[src/rtl/mem_boot_loader_pkg.sv]
// Shared types and constants for the lab8 byte-stream program loader.
package mem_boot_loader_pkg;

    localparam int unsigned WORD_W  = 16;
    localparam int unsigned DEF_AW  = 8;
    localparam int unsigned CNT_W   = 9;
    localparam logic [7:0]  DEF_HDR = 8'hA5;

    typedef enum logic [2:0] {
        IDLE,
        COUNT,
        HI,
        LO,
        CSUM,
        DONE,
        ERR
    } state_t;

endpackage

[src/rtl/mem_boot_loader.sv]
// Framed byte-stream loader: writes 16-bit words into RAM and holds the CPU in reset until done.
// Optional trailing XOR checksum byte is compiled in with LOADER_CHECKSUM_EN.
module mem_boot_loader
    import mem_boot_loader_pkg::*;
#(
    parameter int unsigned   AW   = DEF_AW,
    parameter logic [AW-1:0] BASE = '0,
    parameter logic [7:0]    HDR  = DEF_HDR
) (
    input  logic              clk,
    input  logic              reset,
    input  logic              in_valid,
    input  logic [7:0]        in_data,
    output logic              in_ready,
    input  logic              start,
    output logic              wr_en,
    output logic [AW-1:0]     wr_addr,
    output logic [WORD_W-1:0] wr_data,
    output logic              cpu_reset,
    output logic              done,
    output logic              err,
    output logic [CNT_W-1:0]  words_loaded
);

    state_t           state;
    logic [CNT_W-1:0] frame_len;
    logic [7:0]       hi_byte;
    logic             take;
    logic [CNT_W-1:0] idx_next;

    assign take     = in_valid && in_ready;
    assign idx_next = words_loaded + CNT_W'(1);

`ifdef LOADER_CHECKSUM_EN
    logic [7:0] acc;
`else
    assign err = 1'b0;
`endif

    // words_loaded doubles as the word index within the frame
    always_ff @(posedge clk or posedge reset) begin
        if (reset) begin
            state        <= IDLE;
            in_ready     <= 1'b1;
            cpu_reset    <= 1'b1;
            wr_en        <= 1'b0;
            wr_addr      <= '0;
            wr_data      <= '0;
            done         <= 1'b0;
            words_loaded <= '0;
            frame_len    <= '0;
            hi_byte      <= '0;
`ifdef LOADER_CHECKSUM_EN
            err          <= 1'b0;
            acc          <= '0;
`endif
        end else begin
            wr_en <= 1'b0;
            case (state)
                IDLE: begin
                    if (take && in_data == HDR) state <= COUNT;
                end
                COUNT: begin
                    if (take) begin
                        frame_len    <= (in_data == 8'h00) ? CNT_W'(256) : CNT_W'(in_data);
                        words_loaded <= '0;
`ifdef LOADER_CHECKSUM_EN
                        acc          <= '0;
`endif
                        state        <= HI;
                    end
                end
                HI: begin
                    if (take) begin
                        hi_byte <= in_data;
`ifdef LOADER_CHECKSUM_EN
                        acc     <= acc ^ in_data;
`endif
                        state   <= LO;
                    end
                end
                LO: begin
                    if (take) begin
                        wr_en        <= 1'b1;
                        wr_addr      <= BASE + AW'(words_loaded);
                        wr_data      <= {hi_byte, in_data};
                        words_loaded <= idx_next;
`ifdef LOADER_CHECKSUM_EN
                        acc          <= acc ^ in_data;
                        state        <= (idx_next == frame_len) ? CSUM : HI;
`else
                        if (idx_next == frame_len) begin
                            state     <= DONE;
                            done      <= 1'b1;
                            cpu_reset <= 1'b0;
                            in_ready  <= 1'b0;
                        end else begin
                            state <= HI;
                        end
`endif
                    end
                end
`ifdef LOADER_CHECKSUM_EN
                CSUM: begin
                    if (take) begin
                        in_ready <= 1'b0;
                        if (in_data == acc) begin
                            state     <= DONE;
                            done      <= 1'b1;
                            cpu_reset <= 1'b0;
                        end else begin
                            state <= ERR;
                            err   <= 1'b1;
                        end
                    end
                end
`endif
                DONE, ERR: begin
                    if (start) begin
                        state        <= IDLE;
                        in_ready     <= 1'b1;
                        cpu_reset    <= 1'b1;
                        done         <= 1'b0;
                        words_loaded <= '0;
`ifdef LOADER_CHECKSUM_EN
                        err          <= 1'b0;
`endif
                    end
                end
                default: state <= IDLE;
            endcase
        end
    end

endmodule
[config.mk]
export PLATFORM = asap7
export DESIGN_NAME = mem_boot_loader
export DESIGN_NICKNAME = d
export VERILOG_FILES = /design/src/rtl/mem_boot_loader_pkg.sv /design/src/rtl/mem_boot_loader.sv
export SDC_FILE = /design/constraint.sdc
export NUM_CORES = 1
export LEC_CHECK = 0
export BUFFER_PORTS_ARGS = -buffer_cell BUFx4_ASAP7_75t_R
export CORE_UTILIZATION = 50
export CORNER = BC
export DETAILED_ROUTE_END_ITERATION = 10
export GPL_TIMING_DRIVEN = 0
export PLACE_DENSITY = 0.73
export SKIP_LAST_GASP = 1
export SLEW_MARGIN = 25
export SYNTH_ARGS = -nofsm -noshare
export SYNTH_HDL_FRONTEND = slang
export SYNTH_SLANG_ARGS = --single-unit
[constraint.sdc]
# times in ps, capacitances in fF
create_clock -name clk -period 560 [get_ports clk]
set_input_delay 140 -clock clk [delete_from_list [all_inputs] [get_ports clk]]
set_output_delay 140 -clock clk [all_outputs]
set_load 1 [all_outputs]
==> results of run 1 <==
==> critical path: stages <==
cell and delay [ps]:
BUFx4 15, INVx1 7, OR4x1 39, OR2x2 23
BUFx3 20, INVx1 19, BUFx3 23, BUFx2 26
OA21x2 20
==> cell type report <==
type / instances / area share (%)
Buffer: 14 / 2.08
Clock buffer: 7 / 1.49
Clock inverter: 1 / 0.196
Inverter: 50 / 4.24
Multi-Input combinational cell: 165 / 32.6
Sequential cell: 56 / 40.9
Tap cell: 66 / 3.70
Tie cell: 57 / 4.80
Timing Repair Buffer: 49 / 10.0
==> cell families (layout without fill, tap and decap cells) <==
kind of cell	Yosys count	count (layout)	share of synthesized area, %
AO/OA/AOI/OAI	75	75	18.6
other	2	57	0.211
flip-flops	56	56	51.1
buffers and inverters	64	121	7.87
XOR/XNOR	11	11	4.25
AND/OR/NAND/NOR	79	79	17.9
==> registers in the layout (all words and copies together) (netlist names) <==
name	flops
cpu_reset	1
wr_data	16
hi_byte	8
done	1
wr_en	1
wr_addr	8
words_loaded	9
state	3
frame_len	9
==> metrics by stage <==
step	setup WS (ps)	util [%]	instance area (um2)	power [mW]	hold WS (ps)
after CTS	255	64.3	51.9	0.638	40.3
after floorplan	248	-	43.9	0.470	38.0
after global placement	208	62.8	50.7	0.555	39.2
after global routing	248	64.3	51.9	0.657	41.2
final	252	64.3	51.9	0.636	39.9
after detailed placement	209	63.2	51.1	0.558	39.5
==> cells in the mapped netlist (all sizes together), types with 3 or more instances <==
master	instances	area (um2)
AO21	18	1.57
NOR2	4	0.350
NAND2	36	3.15
OR2	3	0.262
OR3	13	1.20
OR5	4	0.467
XOR2	4	0.642
OR4	7	0.729
NAND3	3	0.481
INV	50	2.19
BUF	14	1.08
AND2	7	0.612
OAI21	4	0.467
XNOR2	7	1.12
DFFASRHQN	56	21.2
AOI21	7	0.816
OA21	40	4.08
==> worst paths after layout <==
check | start | endpoint | slack (ps) | cells after the start
min in group asynchronous | reset | wr_en | 116 | 2
hold / removal | done | done | 40 | 1
setup reg to reg | state[2] | wr_data[15] | 290 | 8
setup / recovery | in_valid | wr_data[15] | 252 | 9
max in group asynchronous | reset | words_loaded[3] | 380 | 3
hold reg to reg | done | done | 40 | 1
==> metal layers <==
layer | share of wire, % | wire (um) | up-vias | global-route usage, %
M2 | 38 | 284 | 1528 | 17.4
M6 | 0 | 0 | 0 | 0
M3 | 49 | 367 | 161 | 15.6
M7 | 0 | 0 | - | 0
M5 | 4.3 | 32 | 2 | 2.87
M4 | 8.6 | 64 | 33 | 2.10
M1 | - | - | 1087 | -
==> cell usage in the layout (no fill, tap or decap), types with 2 or more instances in the layout <==
cell type | Yosys | routed
DFFASRHQNx1 | 56 | 56
TIEHIx1 | 1 | 56
INVx1 | 50 | 49
BUFx4 | 0 | 48
OA21x2 | 40 | 40
NAND2x1 | 36 | 36
AO21x1 | 18 | 18
BUFx2 | 10 | 15
OR3x1 | 11 | 11
XNOR2x2 | 7 | 7
AND2x2 | 7 | 7
AOI21x1 | 7 | 7
OR4x1 | 6 | 6
BUFx3 | 4 | 4
OR5x1 | 4 | 4
NOR2x1 | 4 | 4
XOR2x2 | 4 | 4
OAI21x1 | 4 | 4
OR2x2 | 3 | 3
NAND3x1 | 3 | 3
OA211x2 | 2 | 2
==> power groups by stage <==
stage                     logic [mW]  clock network, mW  registers [mW]
after floorplan                0.193                  0           0.277
after global placement         0.273                  0           0.282
after detailed placement       0.276                  0           0.282
after CTS                      0.277             0.0833           0.278
after global routing           0.288             0.0879           0.281
final                          0.275             0.0834           0.277
==> metrics.txt, run 1 <==
vias in the first global route 2680; CTS Hold Bufs 0; setup_tns 0 ps; status finished, final reports clean; hpwl dp 568 um; row cnt 33; Post-CTS Resized 0; Net Sw Power 0.201 mW; Max Fanout on Critical Path 10; nets@finish 410; Sequential Power Share 43.6%; clock power share 13.1%; fmax 3240 MHz; Root Driver BUFx2; gpl congestion 0.566; Yosys reg bits 56; CP Capture Type register; clk slew on worst S/H paths 36 ps; IO Count 50; Worst Tran Pin Value 105 ps; post-synthesis cell type count 30; GR Overflow Total 0; pin count of the biggest net entering global routing 32; critical path class in -> reg; Initial Util 51.4%; Clock Tree Buf Depth 2; Vias/cell 6.05; DR WL/cell 1.61 um; Max IR drop VDD 2.69 mV; Syn Inst Count 287; die width 11.1 um; TritonCTS sink count 56; die area 123 um2; max_slew headroom 67.1%; Worst EP arrival 340 ps; Tcrit/Tclk final 55.1%; area delta synth->final 25.1%; Data required, critical path 591 ps; internal power 0.435 mW; Die Span Y 11.1 um; final hold violations 0; Startpoint Class input port; port buffer count 48; share of layout cells above drive strength 1 34.8%; Setup Fix Bufs, Post-CTS 0; post-layout min period 308 ps; routed via count 2811; dominant synthesized flop cell DFFASRHQNx1; non-filler cells, final 465; first-pass GRT wire length 1230 um; H-tree levels 2; power share of the combinational group 43.3%; Core Region 80.8 um2; Netlist Area Pre-Place 41.5 um2; register area share after synthesis 51.1%; register area 21.2 um2; 1st-iter DRT viols 58; Final setup viols 0; antenna viol nets, final 0; unrepaired setup endpoints after global routing no; Ys Warns 1; Total Routing Usage GR 7.75%; P_leak 26.8 nW; Multi-input gate area 16.9 um2; CTS tree done; ANT cells 0; fill cell total of the finished layout 438; drt total wl 748 um; Skew-Pair Late Insertion Delay 44 ps; TritonCTS Buffers 5; Worst Hold Class reg -> reg; Sw Share 31.6%; PwrDens 12200 mW/mm2; average size of a mapped cell 0.145 um2; max_cap viols 0; fin. max-slew vios 0; dpl cells 457; Setup Skew 4.88 ps; ys async rst share 100%; DRT Pass-1 Iters 4; Post-route DRC 0
No activity file was read; power rests on OpenSTA's default activity.
==> inputs of run 2 (changes only) <==
PLACE_DENSITY = 0.76   (was 0.73)
clock period = 247 ps   (was 560 ps; I/O delays follow)
==> run 2 against run 1 <==
- first-iteration DRC count up 3.4%
- via count rose by 1.9%
- sequential power rose by 120%
- worst setup slack got worse by 250 ps
- critical endpoint is now state[1]
==> metrics.txt, run 2 (synthesized netlist as in run 1, its figures left out) <==
status finished, final reports clean; max_cap viols 0; Worst Slack Setup Final 2.27 ps; Tcrit/Tclk final 99.1%; CTS tree done; Clock Tree Buf Depth 2; nets@finish 418; vias in the first global route 2695; DRT Pass-1 Iters 3; Die Span Y 11.1 um; 1st-iter DRT viols 60; Net Sw Power 0.459 mW; worst-case reg-to-reg path depth 6; Data required, critical path 288 ps; port buffer count 48; Vias/cell 6.06; internal power 0.985 mW; Sw Share 31.8%; row cnt 33; commonest non-fill, non-tap cells in the layout DFFASRHQNx1 (56), TIEHIx1 (56), INVx1 (48), BUFx4 (48), OA21x2 (40); clock power share 12.2%; Post-Place Worst Slack -26.4 ps; CP Capture Type register; fin. max-slew vios 0; drt total wl 763 um; CTS Hold Bufs 0; Skew-Pair Late Insertion Delay 45 ps; TritonCTS Buffers 5; final hold violations 0; Startpoint Class register; Total Power 1.44 mW; GR Overflow Total 0; Biggest register wr_data; first-pass GRT wire length 1270 um; Worst Hold Class in -> async; Final setup viols 0; biggest regs wr_data (16), frame_len (9), words_loaded (9); area delta synth->final 27.5%; worst reg-to-reg setup slack 2 ps; PwrDens 27300 mW/mm2; H-tree levels 2; hpwl dp 572 um; DR WL/cell 1.61 um; setup_tns 0 ps; Setup Skew 5.44 ps; TritonCTS sink count 56; Post-route DRC 0; antenna viol nets, final 0; Root Driver BUFx2; last element of the critical path state[1]; routed via count 2865; critical path class reg -> reg; Reg-to-Reg End state[1]; Initial Util 51.4%; die width 11.1 um; die area 123 um2; pin count of the biggest net entering global routing 21; max_slew headroom 77.4%; fmax 4090 MHz; Core Region 80.8 um2; Worst Tran Pin Value 72.2 ps; power share of the combinational group 44.8%; unrepaired setup endpoints after global routing yes; Total Routing Usage GR 7.90%; max reg flops 16; IO Count 50; gpl congestion 0.556; Max Fanout on Critical Path 6; clk slew on worst S/H paths 38 ps; P_leak 28.0 nW; share of layout cells above drive strength 1 36.9%; Max IR drop VDD 6.11 mV; Critical path origin words_loaded[2]; Worst EP arrival 286 ps; post-layout min period 245 ps; reg-to-reg critical path startpoint words_loaded[2]; Sequential Power Share 42.9%; ANT cells 0
[run 2: cell count changes in the layout (fill, tap and decap cells not counted), sizes merged]
| cell | delta |
|---|---|
| INV | -1 |
| BUF | +8 |
| CKINVDC | +1 |
[run 2: metal layers]
layer  track usage [%]  up-vias  routed length [um]
M6                   0        0                   0
M7                   0        -                   0
M3                15.5      160                 378
M2                18.7     1571                 294
M5                2.15        0                  25
M4                2.33       31                  65
M1                   -     1103                   -
[run 2: cell type report]
class	count	area [um2]
buffer	14	1.09
clock buffer	7	0.671
clock inverter	1	0.321
fill	459	27.9
inverter	50	2.22
multi-input combinational	165	17.0
sequential	56	21.2
tap	66	1.92
tie	57	2.49
timing repair buffer	57	6.04
[run 2: power groups by stage]
| stage | Clock (mW) | Sequential [mW] | Combinational (mW) |
|---|---|---|---|
| after CTS | 0.179 | 0.621 | 0.651 |
| after global placement | 0 | 0.640 | 0.619 |
| final | 0.177 | 0.620 | 0.647 |
| after global routing | 0.188 | 0.630 | 0.677 |
| after floorplan | 0 | 0.629 | 0.437 |
| after detailed placement | 0 | 0.640 | 0.627 |
[run 2: worst min-delay path by stage]
| stage | depth (start not counted) | to |
|---|---|---|
| 3_3_place_gp | 1 | wr_addr[2] |
| 5_1_grt | 2 | wr_data[10] |
| 6_report | 2 | wr_data[10] |
| 2_1_floorplan | 1 | wr_addr[4] |
| 4_1_cts | 2 | wr_data[10] |
| 3_5_place_dp | 1 | wr_addr[5] |
[run 2: timing repair]
item                       4_1_cts  5_1_grt
setup buffers                    6        1
pin swaps                        0        2
setup endpoints to repair       22       13
gates cloned                     0        0
resized for setup                2        2
[run 2: worst max-delay path, stage by stage (launching register included)]
cell and delay, ps:
DFFASRHQNx1 53, OR4x2 44, OR4x1 28, OA211x2 27, AO221x1 27, OR5x1 33, OA211x2 27
[run 2: metrics by stage]
| stage | area (um2) | utilization [%] | hold slack, ps | cells |
|---|---|---|---|---|
| after floorplan | 43.9 | - | 38.0 | 342 |
| after global placement | 50.7 | 62.8 | 39.3 | 456 |
| after detailed placement | 51.3 | 63.4 | 39.6 | 458 |
| after CTS | 52.8 | 65.3 | 27.9 | 472 |
| after global routing | 52.9 | 65.5 | 25.9 | 473 |
| final | 52.9 | 65.5 | 26.7 | 473 |
==> inputs of run 3 (changes only) <==
CORE_UTILIZATION = 40   (was 50)
PLACE_DENSITY = not set   (was 0.76)
==> run 3 against run 2 <==
- flip-flop and latch count stayed put
- via count is 1.8% higher
- worst setup slack better by 1.3 ps
- non-clock buffer count is 2 higher
- critical path depth stayed put
- routed wire length is 4.6% higher
- critical path type unchanged
- critical endpoint unchanged
- highest routed layer unchanged
==> metrics.txt, run 3 (synthesized netlist as in run 1, its figures left out) <==
Initial Util 40.9%; slowest cell delay on critical path 58 ps; Net Sw Power 0.461 mW; Sequential Power Share 43.8%; die width 12.2 um; Clock Tree Buf Depth 2; Startpoint Class register; hpwl dp 596 um; unrepaired setup endpoints after global routing yes; port buffer count 48; row cnt 37; PwrDens 26900 mW/mm2; Die Span Y 12.2 um; Biggest register wr_data; antenna viol nets, final 0; slowest CP cell DFFASRHQNx1; TritonCTS Buffers 5; post-layout min period 243 ps; clock power share 10.7%; most frequent CP cell OA211x2; crit-path cells OR4x2, OR4x1, OA211x2, AO221x1, OR5x1, OA211x2; pin count of the biggest net entering global routing 25; biggest regs wr_data (16), frame_len (9), words_loaded (9); drt total wl 798 um; vias in the first global route 2826; dpl cells 466; DR WL/cell 1.65 um; M4 wire length 72 um; WL M2 320 um; non-filler cells, final 483; CTS tree done; fin. max-slew vios 0; Root Driver BUFx2; worst-case reg-to-reg path depth 6; GR Overflow Total 0; Top Layer Used M5; M3 routed WL 375 um; first-pass GRT wire length 1320 um; reg-to-reg critical path startpoint words_loaded[1]; Reg-to-Reg End state[1]; status finished, final reports clean; max_slew headroom 82.6%; commonest non-fill, non-tap cells in the layout DFFASRHQNx1 (56), TIEHIx1 (56), INVx1 (48), BUFx4 (48), OA21x2 (40); Final setup viols 0; P_leak 28.1 nW; Worst EP arrival 284 ps; Max Fanout on Critical Path 5; H-tree levels 2; max reg flops 16; final hold violations 0; nets@finish 420; critical path class reg -> reg; IO Count 50; power share of the combinational group 45.6%; die area 148 um2; internal power 0.962 mW; TritonCTS sink count 56; Sw Share 32.4%; ANT cells 0; Skew-Pair Late Insertion Delay 45 ps; final core utilization 52.3%; fill cell total of the finished layout 568; Core Region 101 um2; Data required, critical path 288 ps; Worst Tran Pin Value 55.8 ps; gpl congestion 0.539; Setup Skew 6.28 ps; worst reg-to-reg setup slack 4 ps; CP Capture Type register; fmax 4110 MHz; Worst Hold Class in -> async; Tcrit/Tclk final 98.6%; Max IR drop VDD 7.25 mV; clk slew on worst S/H paths 38 ps; CTS Hold Bufs 0; max_cap viols 0; 1st-iter DRT viols 58; Vias/cell 6.04; area delta synth->final 27.7%; Total Routing Usage GR 6.75%; Post-route DRC 0; share of layout cells above drive strength 1 36.9%; DRT Pass-1 Iters 5; routed via count 2918; setup_tns 0 ps
run 3: critical path: cells and delay by family (launching register included):
| family | cells | cell delay, ps |
|---|---|---|
| compound gates | 3 | 81 |
| flops | 1 | 58 |
| simple gates | 3 | 99 |
run 3: final cells by class:
| type | count | area (um2) | area share (%) |
|---|---|---|---|
| clock inverters | 2 | 0.175 | 0.330 |
| inverters | 50 | 2.22 | 4.18 |
| tie cells | 57 | 2.49 | 4.70 |
| plain buffers | 14 | 1.09 | 2.06 |
| well taps | 74 | 2.16 | 4.07 |
| repair buffers | 59 | 6.27 | 11.8 |
| clock buffers | 6 | 0.437 | 0.825 |
| multi-input cells | 165 | 16.9 | 32.0 |
| flip-flops and latches | 56 | 21.2 | 40.0 |
run 3: per-layer routing:
metal | GRT usage (%) | vias up
M1 | - | 1107
M5 | 2.24 | 0
M4 | 2.09 | 31
M7 | 0 | -
M6 | 0 | 0
M2 | 15.2 | 1628
M3 | 13.6 | 152
run 3: repair_timing:
item	CTS	global route
gates resized for setup	2	1
setup buffers	7	2
endpoints found under the setup margin	24	13
pin swaps	1	0
run 3: metrics by stage:
step	hold slack [ps]	setup WS (ps)	area, um2	power, mW
finish	24.8	3.57	53.0	1.42
global route	21.3	-1.36	53.0	1.47
CTS	24.1	2.37	52.8	1.43
detailed placement	39.6	-26.9	51.6	1.27
global placement	39.3	-28.6	51.0	1.26
floorplan	38.0	10.7	43.9	1.07
run 3: power by group through the flow:
| stage | combinational (mW) | clock (mW) | sequential, mW |
|---|---|---|---|
| final | 0.649 | 0.152 | 0.623 |
| after global routing | 0.680 | 0.163 | 0.632 |
| after CTS | 0.645 | 0.155 | 0.625 |
| after detailed placement | 0.628 | 0 | 0.640 |
| after global placement | 0.621 | 0 | 0.641 |
| after floorplan | 0.437 | 0 | 0.629 |
run 3: how the worst max path moves through the flow:
stage	depth (start not counted)	end	startpoint	slack (ps)
6_report	6	state[1]	words_loaded[1]	4
5_1_grt	6	state[1]	words_loaded[1]	-1
4_1_cts	6	state[1]	words_loaded[1]	2
3_5_place_dp	9	wr_data[10]	in_valid	-27
3_3_place_gp	9	wr_data[15]	in_valid	-29
2_1_floorplan	6	state[1]	words_loaded[3]	11
